===== config.mk =====
export PLATFORM = asap7
export DESIGN_NAME = ram_arbiter_flat
export DESIGN_NICKNAME = d
export VERILOG_FILES = /design/src/rtl/ram_arbiter_if.sv /design/src/rtl/ram_arbiter.sv /design/src/flat_wrapper.sv
export SDC_FILE = /design/constraint.sdc
export NUM_CORES = 1
export LEC_CHECK = 0
export CORE_MARGIN = 2
export CORE_UTILIZATION = 30
export CORNER = TC
export DETAILED_ROUTE_END_ITERATION = 8
export DONT_BUFFER_PORTS = 1
export GPL_ROUTABILITY_DRIVEN = 0
export PLACE_DENSITY_LB_ADDON = 0.1
export SLEW_MARGIN = 10
export SYNTH_ARGS = -nofsm -noshare
export SYNTH_HDL_FRONTEND = slang
export SYNTH_SLANG_ARGS = --single-unit

===== constraint.sdc =====
# times in ps, capacitances in fF
create_clock -name clk -period 540 [get_ports clk]
set_input_delay 54 -clock clk [delete_from_list [all_inputs] [get_ports clk]]
set_output_delay 54 -clock clk [all_outputs]
set_load 5 [all_outputs]

===== src/rtl/ram_arbiter_if.sv =====
// Shared types and the bundled requester/RAM signal set for ram_arbiter.
// The arbiter connects through the slave modport; the requesters and RAM side use master.
package ram_arbiter_pkg;
  typedef enum logic [1:0] {
    RAM_IDLE = 2'd0,
    RAM_WAIT = 2'd1,
    RAM_DONE = 2'd2
  } ram_state_t;
endpackage

interface ram_arbiter_if
  import ram_arbiter_pkg::*;
#(
  parameter int ADDR_W = 32,
  parameter int DATA_W = 32
);
  logic              i_ren;
  logic [ADDR_W-1:0] i_addr;
  logic [DATA_W-1:0] i_load;
  logic              i_done;

  logic              d_ren;
  logic [3:0]        d_wen;
  logic [ADDR_W-1:0] d_addr;
  logic [DATA_W-1:0] d_store;
  logic [DATA_W-1:0] d_load;
  logic              d_done;

  logic              ram_ren;
  logic [3:0]        ram_wen;
  logic [ADDR_W-1:0] ram_addr;
  logic [DATA_W-1:0] ram_store;
  logic [DATA_W-1:0] ram_load;
  ram_state_t        ram_state;

  modport slave (
    input  i_ren, i_addr, d_ren, d_wen, d_addr, d_store, ram_load, ram_state,
    output i_load, i_done, d_load, d_done, ram_ren, ram_wen, ram_addr, ram_store
  );

  modport master (
    output i_ren, i_addr, d_ren, d_wen, d_addr, d_store, ram_load, ram_state,
    input  i_load, i_done, d_load, d_done, ram_ren, ram_wen, ram_addr, ram_store
  );
endinterface


===== src/rtl/ram_arbiter.sv =====
// Two-requester arbiter for the single-port block RAM: fetch vs. data memory.
// Grants alternate under contention; done/load are steered back to the winner.
module ram_arbiter
  import ram_arbiter_pkg::*;
#(
  parameter int ADDR_W = 32,
  parameter int DATA_W = 32
) (
  input  logic           clk,
  input  logic           nrst,
  ram_arbiter_if.slave   bus
);

  typedef enum logic [1:0] {
    ARB_IDLE,
    ARB_IGNT,
    ARB_DGNT
  } arb_state_t;

  typedef enum logic {
    INSTR = 1'b0,
    DATA  = 1'b1
  } grant_t;

  arb_state_t state, state_nxt;
  grant_t     last_grant, last_grant_nxt;

  logic              i_pend;
  logic              d_pend;
  logic              ram_done;

  logic              ram_ren;
  logic [3:0]        ram_wen;
  logic [ADDR_W-1:0] ram_addr;
  logic [DATA_W-1:0] ram_store;
  logic [DATA_W-1:0] i_load;
  logic [DATA_W-1:0] d_load;
  logic              i_done;
  logic              d_done;

  assign i_pend   = bus.i_ren;
  assign d_pend   = bus.d_ren | (|bus.d_wen);
  assign ram_done = (bus.ram_state == RAM_DONE);

  // NOTE: registers use non-blocking assignments so every flop samples pre-edge values.
  always_ff @(posedge clk or negedge nrst) begin
    if (!nrst) begin
      state      <= ARB_IDLE;
      last_grant <= INSTR;
    end else begin
      state      <= state_nxt;
      last_grant <= last_grant_nxt;
    end
  end

  always_comb begin
    // NOTE: every signal driven here is defaulted first, so no branch can infer a latch.
    state_nxt      = state;
    last_grant_nxt = last_grant;
    ram_ren        = 1'b0;
    ram_wen        = '0;
    ram_addr       = '0;
    ram_store      = '0;
    i_done         = 1'b0;
    i_load         = '0;
    d_done         = 1'b0;
    d_load         = '0;

    case (state)
      ARB_IDLE: begin
        // A tie goes to whoever was not served last.
        if (i_pend && d_pend) state_nxt = (last_grant == INSTR) ? ARB_DGNT : ARB_IGNT;
        else if (i_pend)      state_nxt = ARB_IGNT;
        else if (d_pend)      state_nxt = ARB_DGNT;
      end

      ARB_IGNT: begin
        if (!i_pend) begin
          state_nxt = ARB_IDLE;
        end else begin
          ram_ren  = bus.i_ren;
          ram_addr = bus.i_addr;
          if (ram_done) begin
            i_done         = 1'b1;
            i_load         = bus.ram_load;
            last_grant_nxt = INSTR;
            state_nxt      = d_pend ? ARB_DGNT : ARB_IDLE;
          end
        end
      end

      ARB_DGNT: begin
        if (!d_pend) begin
          state_nxt = ARB_IDLE;
        end else begin
          // Any byte enable turns the access into a write, even with d_ren set.
          ram_ren   = bus.d_ren & ~(|bus.d_wen);
          ram_wen   = bus.d_wen;
          ram_addr  = bus.d_addr;
          ram_store = bus.d_store;
          if (ram_done) begin
            d_done         = 1'b1;
            d_load         = bus.ram_load;
            last_grant_nxt = DATA;
            state_nxt      = i_pend ? ARB_IGNT : ARB_IDLE;
          end
        end
      end

      default: state_nxt = ARB_IDLE;
    endcase
  end

  assign bus.ram_ren   = ram_ren;
  assign bus.ram_wen   = ram_wen;
  assign bus.ram_addr  = ram_addr;
  assign bus.ram_store = ram_store;
  assign bus.i_done    = i_done;
  assign bus.i_load    = i_load;
  assign bus.d_done    = d_done;
  assign bus.d_load    = d_load;

endmodule


===== src/flat_wrapper.sv =====
// flat-port wrapper written by rule: the top's interface ports become plain ports
module ram_arbiter_flat import ram_arbiter_pkg::*;
#(
  parameter int ADDR_W = 32,
  parameter int DATA_W = 32
)
  (clk, nrst, bus_i_ren, bus_i_addr, bus_d_ren, bus_d_wen, bus_d_addr, bus_d_store, bus_ram_load, bus_ram_state, bus_i_load, bus_i_done, bus_d_load, bus_d_done, bus_ram_ren, bus_ram_wen, bus_ram_addr, bus_ram_store);
  ram_arbiter_if #(.ADDR_W(ADDR_W), .DATA_W(DATA_W)) bus_i ();
  input  logic clk;
  input  logic nrst;
  input wire logic [$bits(bus_i.i_ren)-1:0] bus_i_ren;
  input wire logic [$bits(bus_i.i_addr)-1:0] bus_i_addr;
  input wire logic [$bits(bus_i.d_ren)-1:0] bus_d_ren;
  input wire logic [$bits(bus_i.d_wen)-1:0] bus_d_wen;
  input wire logic [$bits(bus_i.d_addr)-1:0] bus_d_addr;
  input wire logic [$bits(bus_i.d_store)-1:0] bus_d_store;
  input wire logic [$bits(bus_i.ram_load)-1:0] bus_ram_load;
  input wire logic [$bits(bus_i.ram_state)-1:0] bus_ram_state;
  output wire logic [$bits(bus_i.i_load)-1:0] bus_i_load;
  output wire logic [$bits(bus_i.i_done)-1:0] bus_i_done;
  output wire logic [$bits(bus_i.d_load)-1:0] bus_d_load;
  output wire logic [$bits(bus_i.d_done)-1:0] bus_d_done;
  output wire logic [$bits(bus_i.ram_ren)-1:0] bus_ram_ren;
  output wire logic [$bits(bus_i.ram_wen)-1:0] bus_ram_wen;
  output wire logic [$bits(bus_i.ram_addr)-1:0] bus_ram_addr;
  output wire logic [$bits(bus_i.ram_store)-1:0] bus_ram_store;
  assign bus_i.i_ren = bus_i_ren;
  assign bus_i.i_addr = bus_i_addr;
  assign bus_i.d_ren = bus_d_ren;
  assign bus_i.d_wen = bus_d_wen;
  assign bus_i.d_addr = bus_d_addr;
  assign bus_i.d_store = bus_d_store;
  assign bus_i.ram_load = bus_ram_load;
  assign bus_i.ram_state = bus_ram_state;
  assign bus_i_load = bus_i.i_load;
  assign bus_i_done = bus_i.i_done;
  assign bus_d_load = bus_i.d_load;
  assign bus_d_done = bus_i.d_done;
  assign bus_ram_ren = bus_i.ram_ren;
  assign bus_ram_wen = bus_i.ram_wen;
  assign bus_ram_addr = bus_i.ram_addr;
  assign bus_ram_store = bus_i.ram_store;
  ram_arbiter #(.ADDR_W(ADDR_W), .DATA_W(DATA_W)) u_core (.clk(clk), .nrst(nrst), .bus(bus_i));
endmodule

# Word level (Yosys, flattened, before mapping)
# Index checks and enable logic that the tools add are counted.
# classes
n_addsub	0
n_mul	0
div_mod_pow	0
n_lt_le_gt_ge	0
eq_ne	10
n_shift	0
muxes	36
bitwise_logic	3
reduce_logical	6
# op_table
cell	count
2-to-1 mux 32 bit	9
one-hot mux 32 bit (2 select lines)	1
2-to-1 mux 2 bit	9
2-to-1 mux 1 bit	12
2-to-1 mux 4 bit	2
!= test 2 x 1 -> 1 bit, second input constant	3
one-hot mux 2 bit (3 select lines)	1
AND reduction 5 bit	1
equality test 2 bit, second input constant	2
!= test 4 x 2 -> 1 bit, second input constant	1
one-hot mux 1 bit (2 select lines)	2
OR reduction 4 bit	1
!= test 3 x 2 -> 1 bit, second input constant	1
!= test 3 bit, second input constant	1
AND reduction 3 bit	1
equality test 2 x 1 -> 1 bit, second input constant	1
zero test 2 bit	1
!= test 2 bit, second input constant	1
nonzero test 2 bit	1
bitwise AND 1 bit	1
logical AND 1 bit	1
inverter 1 bit	1
bitwise OR 1 bit	1
# word_totals
reg_bits	3
latchBits	0
mem_bits_rw	0
rom_bits	0
in_bits	138
output_inout_bits	135
word_cells	57
mem_count	0

# Depth between registers and ports, before layout
# Gate-level depths: netlist of the first run.
# depth
depth_word	6
depth_mapped	5
mapped_depth_nobuf	3

# Worst setup path before layout of the first run
# No wires, ideal clock.
# synth_timing
path_kind	reg-to-output
startpoint	reg u_core.state[1]
endpoint	out bus_d_load[10]
arrival_ps	222.7
required_ps	486.0
setup_slack_ps	263.3
stages_incl_launch_ff	5
path_buffers	1
path_cell_list	DFFASRHQNx1 > INVx1 > AND5x2 > BUFx6f > AND2x2
# synth_between
elab_chain_len	2
# synth_rtl
item	line_no	rtl
from (decl)	ram_arbiter.sv:25	arb_state_t state, state_nxt;
from (signal assigned)	ram_arbiter.sv:51	state <= state_nxt;
equality test 2 bit	ram_arbiter.sv:69	case (state)
2-to-1 mux 32 bit	ram_arbiter.sv:69	
to (decl)	flat_wrapper.sv:21	output wire logic [$bits(bus_i.d_load)-1:0] bus_d_load;
# No other way between the ends.

# Worst setup path in the final report of the first run
# layout_timing
startpoint	reg u_core.state[0]
endpoint	out bus_i_load[9]
# layout_between
elab_chain_len	2
# layout_rtl
item	line_no	rtl
equality test 2 x 1 -> 1 bit	ram_arbiter.sv:69	
2-to-1 mux 32 bit	ram_arbiter.sv:69	
to (decl)	flat_wrapper.sv:19	output wire logic [$bits(bus_i.i_load)-1:0] bus_i_load;
# No other way between the ends.

==> results of run 1 <==
==> timing repair <==
| item | CTS | global route |
|---|---|---|
| gates resized for setup | 0 | 0 |
| endpoints found under the hold margin | 3 | 0 |
| endpoints found under the setup margin | 0 | 0 |
| hold buffers | 1 | 0 |
==> cell usage in the layout, fill, tap and decap left out, types with 2 or more instances in the layout <==
cell type,count
AND2x2,88
AO32x1,32
AND2x4,9
AND3x1,8
INVx1,6
BUFx2,5
DFFASRHQNx1,3
TIEHIx1,3
NAND2x1,2
BUFx3,2
==> path summary, 6_finish.rpt <==
kind                                     endpoint  depth (start not counted)  slack [ps]
worst max-delay path                bus_i_load[9]                          3         149
max in group asynchronous       u_core.last_grant                          1         516
worst min-delay path              u_core.state[0]                          1          11
worst max register to register  u_core.last_grant                          3         254
worst min register to register  u_core.last_grant                          2          81
min in group clk                  u_core.state[0]                          1          22
==> cell type report <==
type | count | area (µm²) | share of cell area [%]
repair buffers | 3 | 0.248 | 1.31
multi-input cells | 151 | 15.3 | 80.5
inverters | 6 | 0.262 | 1.38
flip-flops and latches | 3 | 1.14 | 6.00
well taps | 56 | 1.63 | 8.61
clock buffers | 4 | 0.292 | 1.54
tie cells | 3 | 0.131 | 0.692
==> metal layers <==
layer  part of all wire, %  global-route usage, %  up-vias
M1                       -                      -      619
M2                      23                   10.6      797
M3                      31                   12.7      337
M4                      29                   11.0      126
M5                      16                   5.76        0
M6                       0                      0        0
M7                       0                      0        -
==> state kept, by name, summed over array words and instances, names as in the netlist <==
signal	count
u_core.state	2
u_core.last_grant	1
==> worst max-delay path: cells and delay by family (launching register included) <==
family | cells | cell delay, ps
buf+inv | 1 | 26
flops | 1 | 95
simple gates | 2 | 173
==> logic make-up after synthesis <==
| logic type | after synthesis | share of synthesized area (%) |
|---|---|---|
| flops | 3 | 6.11 |
| simple gates | 114 | 58.0 |
| other cells | 1 | 0.235 |
| compound gates | 37 | 24.0 |
| buf+inv | 26 | 11.7 |
==> per-stage QoR <==
step	setup WS (ps)	util (%)	power, mW	hold WS (ps)
global placement	195	31.6	0.177	32.9
CTS	148	32.3	0.189	10.2
detailed placement	187	31.6	0.178	32.9
global route	134	32.3	0.194	8.55
finish	149	32.3	0.187	10.7
floorplan	263	-	0.175	32.8
==> power breakdown <==
| group | switching [mW] | leakage [nW] | internal, mW |
|---|---|---|---|
| registers | 0.00424 | 0.546 | 0.00945 |
| clock network | 0.00327 | 0.273 | 0.00737 |
| logic | 0.120 | 17.7 | 0.0428 |
| total | 0.127 | 18.6 | 0.0596 |
==> reports/qor_table.md, run 1 <==
| Parameter | Reported | Unit |
|:---|:---|:---|
| Leakage power | 18.6 | nW |
| Input/output buffers | 0 | - |
| Placed Cells incl. Taps | 221 | - |
| # fillers | 278 | - |
| Critical Path Fanout Max | 33 | - |
| Die width | 11.9 | µm |
| Final instance area | 19.0 | µm² |
| Largest cells by area after synthesis | AND2x2, AO32x1, AND2x4 | - |
| Worst Clk Skew | 1.12 | ps |
| Top-count cell post-synth | AND2x2 | - |
| Final hold vios | 0 | - |
| Post-layout nets | 309 | - |
| Setup tns final | 0 | ps |
| Global route overflow | 0 | - |
| Crit Path Class | flip-flop to primary output | - |
| Row Count | 28 | - |
| Cell Chain, Critical Path | INVx1, AND5x1, AND2x2 | - |
| Avg Inst Size Synth | 0.103 | µm² |
| Proportion of synthesized chip area in sequential cells | 6.11 | % |
| Ratio of routed vias to standard cells | 8.31 | - |
| Detailed placer's ending HPWL | 967 | µm |
| TritonCTS Sinks | 3 | - |
| Cell at the root of the clock tree | BUFx2 | - |
| Number of nets still failing antenna checks after routing | 0 | - |
| Final cell count without fillers | 226 | - |
| CP Data Required Time | 486 | ps |
| Wire length of the first global-routing pass | 1360 | µm |
| Commonest cells post-synth | AND2x2, AO32x1, BUFx2, AND2x4, AND3x1 | - |
| Cell Pwr Density | 9850 | nW/µm² |
| Summed instance area of the synthesized netlist | 18.6 | µm² |
| WL M2 | 240 | µm |
| Period utilisation layout | 72.3 | % |
| CTS tree | done | - |
| Largest area contributor in the netlist | AND2x2 | - |
| Slew Limit Headroom | 38.7 | % |
| Transition time at the pin with the least slew margin | 196 | ps |
| Ports placed on the boundary | 273 | - |
| Initial standard-cell utilization of the core | 31.7 | % |
| Highest Clock Rate | 2560 | MHz |
| Worst-case vdd ir drop | 0.00125 | V |
| #FFs+latches synth | 3 | - |
| Synthesized netlist cell count | 181 | - |
| Share of async-settable or async-resettable flops after synthesis | 100 | % |
| Area delta synth->final | 1.88 | % |
| Number of buffers added by the clock tree synthesis step | 3 | - |
| Startpoint kind of the worst setup timing path | flip-flop | - |
| Worst setup EP type | primary output | - |
| Clock period minus worst slack | 391 | ps |
| Data arrival at the endpoint of the critical path | 337 | ps |
| DRC errors left | 0 | - |
| Detail Route M3 WL | 322 | µm |
| Avg WL per Cell | 4.59 | µm |
| Via count of the first global-routing pass | 1877 | - |
| Core ar. | 58.8 | µm² |
| Routed via count | 1879 | - |
| Critical-path cell with the highest stage delay | AND5x1 | - |
| Clock Pin Slew Worst Setup and Hold Paths | 9 | ps |
| First-pass iteration count of the detailed router | 2 | - |
| First DRT Iteration DRCs | 81 | - |
| H-Tree Level Count | 1 | - |
| Share of the synthesized area in the top cell type | 41.3 | % |
| Final number of setup-violating endpoints | 0 | - |
| Distinct cell type count of the synthesized netlist | 24 | - |
| Most frequently used flop master after synthesis | DFFASRHQNx1 | - |
| Fraction of layout instances using a drive strength above 1 | 64.7 | % |
| Antenna Diode Count | 0 | - |
| Insertion delay of the later-clocked pin in the worst-skew pair | 34 | ps |
| Total Wirelength | 1040 | µm |
| Clock Path Buffers | 2 | - |
| Setup repair after global routing missed its margin | false | - |
| Kind of path behind the tightest hold check | input port to asynchronous set/reset pin | - |
| Pin count of the biggest net entering global routing | 35 | - |
| M4 wire length | 303 | µm |
| Post-Place Cell Area | 18.6 | µm² |
| Overall die area | 141 | µm² |
| Warning count from the yosys run | 1 | - |
| All-Layer GR Usage | 7.88 | % |
| Stage delay of the slowest cell on the critical path | 116 | ps |
| Origin of the critical flop-to-flop path | u_core.state[1] | - |
| Final number of max-transition violations | 0 | - |
| Number of max-capacitance violations reported | 0 | - |
| Run status | complete, no violations | - |
| Number of setup buffers added after CTS | 0 | - |
| First element of the critical path | u_core.state[0] | - |
| Height of the die | 11.9 | µm |
(Power assumes the default switching activity.)
==> run 2, diff against run 1 <==
==> constraint.sdc (replaced) <==
# times in ps, capacitances in fF
create_clock -name clk -period 400 [get_ports clk]
set_input_delay 40 -clock clk [delete_from_list [all_inputs] [get_ports clk]]
set_output_delay 40 -clock clk [all_outputs]
set_load 5 [all_outputs]
==> reports/qor_table.md, run 2 (synthesized netlist as in run 1, its figures left out) <==
| Parameter | Reported | Unit |
|:---|:---|:---|
| Placed Cells incl. Taps | 222 | - |
| Detailed placer's ending HPWL | 974 | µm |
| Clock Path Buffers | 2 | - |
| Clock Pin Slew Worst Setup and Hold Paths | 9 | ps |
| Final cell count without fillers | 228 | - |
| Area delta synth->final | 3.05 | % |
| Total Wirelength | 1050 | µm |
| Run status | complete, no violations | - |
| First DRT Iteration DRCs | 43 | - |
| Final instance area | 19.2 | µm² |
| Core ar. | 58.8 | µm² |
| Number of nets still failing antenna checks after routing | 0 | - |
| Die width | 11.9 | µm |
| Registers with the most flip-flops | u_core.state x2, u_core.last_grant x1 | - |
| Transition time at the pin with the least slew margin | 185 | ps |
| Share of power burned in registers | 7.3 | % |
| H-Tree Level Count | 1 | - |
| Ratio of routed vias to standard cells | 8.46 | - |
| Routed via count | 1930 | - |
| Kind of path behind the tightest hold check | input port to flip-flop | - |
| Crit Path Class | flip-flop to primary output | - |
| Fraction of layout instances using a drive strength above 1 | 65.1 | % |
| Row Count | 28 | - |
| Cell at the root of the clock tree | BUFx2 | - |
| Setup tns final | 0 | ps |
| Clock power share | 5.7 | % |
| DRC errors left | 0 | - |
| Antenna Diode Count | 0 | - |
| Slew Limit Headroom | 42.3 | % |
| Final number of max-transition violations | 0 | - |
| Final number of setup-violating endpoints | 0 | - |
| Number of max-capacitance violations reported | 0 | - |
| Reg-to-reg slack, setup | 157 | ps |
| TritonCTS Sinks | 3 | - |
| Highest Clock Rate | 2770 | MHz |
| Cell Pwr Density | 13200 | nW/µm² |
| Startpoint kind of the worst setup timing path | flip-flop | - |
| Worst Clk Skew | 1.08 | ps |
| CTS tree | done | - |
| Insertion delay of the later-clocked pin in the worst-skew pair | 34 | ps |
| Placement-stage worst setup slack | 77.0 | ps |
| Largest Register | u_core.state | - |
| Wire length of the first global-routing pass | 1370 | µm |
| Ports placed on the boundary | 273 | - |
| First-pass iteration count of the detailed router | 4 | - |
| Post-cts sizing count | 0 | - |
| Pin count of the biggest net entering global routing | 34 | - |
| Leakage power | 19.0 | nW |
| Initial standard-cell utilization of the core | 31.7 | % |
| Number of hold-repair buffers added at the cts stage | 2 | - |
| Period utilisation layout | 90.1 | % |
| All-Layer GR Usage | 7.95 | % |
| Worst setup EP type | primary output | - |
| Crit path setup slack, layout | 39.5 | ps |
| CP Data Required Time | 360 | ps |
| Clock period minus worst slack | 361 | ps |
| Most common cell after layout, fill and taps aside | AND2x2 | - |
| Via count of the first global-routing pass | 1820 | - |
| Relative contribution of combinational cells to total power | 87.0 | % |
| Data arrival at the endpoint of the critical path | 321 | ps |
| Sw Pwr | 172 | µW |
| Post-Place Cell Area | 18.7 | µm² |
| Critical Path Fanout Max | 32 | - |
| Final hold vios | 0 | - |
| Height of the die | 11.9 | µm |
| P_int | 81.1 | µW |
| Input/output buffers | 0 | - |
| Net switching share of the total power | 67.9 | % |
| Number of setup buffers added after CTS | 0 | - |
| Commonest non-fill, non-tap cells in the layout | AND2x2, AO32x1, AND2x4 | - |
| Number of buffers added by the clock tree synthesis step | 3 | - |
| Fin Hold WS | 7.17 | ps |
| Overall die area | 141 | µm² |
| Final Total Pwr | 253 | µW |
| Worst-case vdd ir drop | 0.00189 | V |
| Setup repair after global routing missed its margin | false | - |
| Post-layout nets | 311 | - |
| Fraction of the core area covered by cells at the end of the flow | 32.6 | % |
| Flip-flop count of the largest register after layout | 2 | - |
| Global route overflow | 0 | - |
| Avg WL per Cell | 4.62 | µm |
-- run 2: cell type report --
| cell class | instances | area [µm²] |
|---|---|---|
| clock buffers | 4 | 0.292 |
| repair buffers | 5 | 0.467 |
| multi-input cells | 151 | 15.3 |
| well taps | 56 | 1.63 |
| flip-flops and latches | 3 | 1.14 |
| tie cells | 3 | 0.131 |
| inverters | 6 | 0.262 |
| fillers | 289 | 39.6 |
-- run 2: power by group through the flow --
stage | clock network (mW) | logic (mW) | registers [mW]
final | 0.0143 | 0.220 | 0.0185
after global routing | 0.0150 | 0.228 | 0.0188
after CTS | 0.0145 | 0.223 | 0.0186
after detailed placement | 0 | 0.222 | 0.0186
after global placement | 0 | 0.221 | 0.0185
after floorplan | 0 | 0.220 | 0.0163
-- run 2: critical path, cell delays in order, from the launching register on --
cell	delay (ps)
DFFASRHQNx1	76
INVx1	42
AND3x1	106
AND2x2	56
-- run 2: per-layer routing --
metal,vias to the layer above,routed length (µm),global-route usage [%]
M7,-,0,0
M6,0,2,0
M5,2,170,5.91
M4,125,284,9.99
M3,337,337,13.0
M2,843,259,11.4
M1,623,-,-
-- run 2: worst paths after layout --
path / startpoint / to / cells after the start
min reg2reg: u_core.last_grant / u_core.last_grant / 2
max reg2reg: u_core.state[1] / u_core.last_grant / 3
min in group asynchronous: nrst / u_core.state[1] / 2
max: u_core.state[1] / bus_ram_store[24] / 3
max in group asynchronous: nrst / u_core.state[1] / 2
min: bus_i_ren / u_core.state[0] / 1
==> run 3, diff against run 2 <==
==> constraint.sdc (replaced) <==
# times in ps, capacitances in fF
create_clock -name clk -period 400 [get_ports clk]
set_input_delay 80 -clock clk [delete_from_list [all_inputs] [get_ports clk]]
set_output_delay 80 -clock clk [all_outputs]
set_load 5 [all_outputs]
==> reports/qor_table.md, run 3 (synthesized netlist as in run 1, its figures left out) <==
| Parameter | Reported | Unit |
|:---|:---|:---|
| Run status | complete, no violations | - |
| H-Tree Level Count | 1 | - |
| M4 wire length | 280 | µm |
| Reg-to-reg slack, setup | 120 | ps |
| Pin count of the biggest net entering global routing | 35 | - |
| Bufs and invs on worst path | 2 | - |
| Crit Path Class | flip-flop to primary output | - |
| Origin of the critical flop-to-flop path | u_core.state[1] | - |
| Crit path setup slack, layout | 14.1 | ps |
| First-pass iteration count of the detailed router | 3 | - |
| Routed via count | 1902 | - |
| # fillers | 277 | - |
| GR Util M2 | 11.5 | % |
| Detailed placer's ending HPWL | 964 | µm |
| Cell Chain, Critical Path | INVx1, AND5x1, BUFx3, AND2x2 | - |
| All-Layer GR Usage | 7.82 | % |
| Number of buffers added by the clock tree synthesis step | 3 | - |
| Total Wirelength | 1040 | µm |
| Worst setup EP type | primary output | - |
| Clock Pin Slew Worst Setup and Hold Paths | 10 | ps |
| Overall die area | 141 | µm² |
| WL M2 | 261 | µm |
| Transition time at the pin with the least slew margin | 129 | ps |
| Multi-input gate area | 15.3 | µm² |
| Slew Limit Headroom | 59.7 | % |
| M4 track demand over resource in global routing | 9.79 | % |
| Area delta synth->final | 2.74 | % |
| Critical R2R Capture | u_core.last_grant | - |
| Post-layout nets | 310 | - |
| Worst Clk Skew | 1.26 | ps |
| First element of the critical path | u_core.state[0] | - |
| Input/output buffers | 0 | - |
| Setup tns final | 0 | ps |
| Layer with the highest usage after global routing | M3 | - |
| Flip-flop count of the largest register after layout | 2 | - |
| Die width | 11.9 | µm |
| Critical-path cell with the highest stage delay | DFFASRHQNx1 | - |
| First DRT Iteration DRCs | 37 | - |
| Detail Route M3 WL | 335 | µm |
| Antenna Diode Count | 0 | - |
| Row Count | 28 | - |
| CTS tree | done | - |
| Leakage power | 18.8 | nW |
| TritonCTS Sinks | 3 | - |
| Via count of the first global-routing pass | 1855 | - |
| Cell at the root of the clock tree | BUFx2 | - |
| Cell family with the largest share of critical-path delay | flip-flops | - |
| Registers with the most flip-flops | u_core.state x2, u_core.last_grant x1 | - |
| Final number of max-transition violations | 0 | - |
| Fraction of layout instances using a drive strength above 1 | 65.5 | % |
| Initial standard-cell utilization of the core | 31.7 | % |
| Number of nets still failing antenna checks after routing | 0 | - |
| Period utilisation layout | 96.5 | % |
| Cell Pwr Density | 13200 | nW/µm² |
| Footprint of the flip-flops and latches | 1.14 | µm² |
| Placement-stage worst setup slack | 33.7 | ps |
| Largest Register | u_core.state | - |
| Commonest non-fill, non-tap cells in the layout | AND2x2, AO32x1, AND2x4 | - |
| DRC errors left | 0 | - |
| Stage delay of the slowest cell on the critical path | 100 | ps |
| Levels on crit path | 4 | - |
| Clock Path Buffers | 2 | - |
| Global route overflow | 0 | - |
| Core ar. | 58.8 | µm² |
| Highest Clock Rate | 2590 | MHz |
| CP Data Required Time | 320 | ps |
| Wire length of the first global-routing pass | 1350 | µm |
| Kind of path behind the tightest hold check | input port to asynchronous set/reset pin | - |
| Avg WL per Cell | 4.57 | µm |
| Clock period minus worst slack | 386 | ps |
| Number of max-capacitance violations reported | 0 | - |
| Critical Path Fanout Max | 33 | - |
| Data arrival at the endpoint of the critical path | 306 | ps |
| Most common cell after layout, fill and taps aside | AND2x2 | - |
| Final hold vios | 0 | - |
| Setup repair after global routing missed its margin | false | - |
| Endpoint of the worst setup timing path | bus_i_load[9] | - |
| Final number of setup-violating endpoints | 0 | - |
| Insertion delay of the later-clocked pin in the worst-skew pair | 34 | ps |
| Global routing usage on M3 | 13.0 | % |
| Height of the die | 11.9 | µm |
| Number of hold-repair buffers added at the cts stage | 0 | - |
| Ports placed on the boundary | 273 | - |
| Worst-case vdd ir drop | 0.00175 | V |
| Worst reg-to-reg path cell count | 3 | - |
| Startpoint kind of the worst setup timing path | flip-flop | - |
| Ratio of routed vias to standard cells | 8.38 | - |
-- run 3: metal layers --
layer,share of wire [%],vias to the layer above
M5,15,0
M3,32,337
M1,-,621
M6,0,0
M2,25,822
M7,0,-
M4,27,122
-- run 3: worst reg2reg max path: stages, from the launching register on --
cell,delay (ps)
DFFASRHQNx1,76
INVx1,43
AND5x2,95
OA22x2,47
-- run 3: area by class of cell --
class                           count  area share (%)
Inverter                            6            1.37
Clock buffer                        4            1.52
Sequential cell                     3            5.95
Timing Repair Buffer                4            1.83
Multi-Input combinational cell    151            80.1
Tap cell                           56            8.54
Tie cell                            3           0.686
-- run 3: how the worst min path moves through the flow --
stage | startpoint | to | depth (start not counted)
after global routing | nrst | u_core.state[0] | 0
final | nrst | u_core.last_grant | 0
after detailed placement | nrst | u_core.last_grant | 0
after floorplan | nrst | u_core.last_grant | 0
after global placement | nrst | u_core.state[1] | 0
after CTS | nrst | u_core.last_grant | 0
-- run 3: timing repair --
item | 4_1_cts | 5_1_grt
endpoints found under the setup margin | 0 | 32
setup buffers | 0 | 0
gates resized for setup | 0 | 1
-- run 3: metrics by stage --
stage,std cells,util (%),total power [mW],hold WS (ps),cell area [µm²]
3_5_place_dp,223,31.9,0.241,58.9,18.8
4_1_cts,227,32.4,0.256,21.2,19.1
2_1_floorplan,183,-,0.236,58.8,18.7
6_report,227,32.5,0.253,21.7,19.1
5_1_grt,227,32.5,0.262,19.5,19.1
3_3_place_gp,223,31.9,0.241,58.9,18.8
-- run 3: where the power goes --
part	switching [mW]	leakage [nW]	internal, mW
Combinational	0.161	18.0	0.0585
Sequential	0.00613	0.546	0.0128
Clock	0.00458	0.273	0.00995
Total	0.172	18.8	0.0812
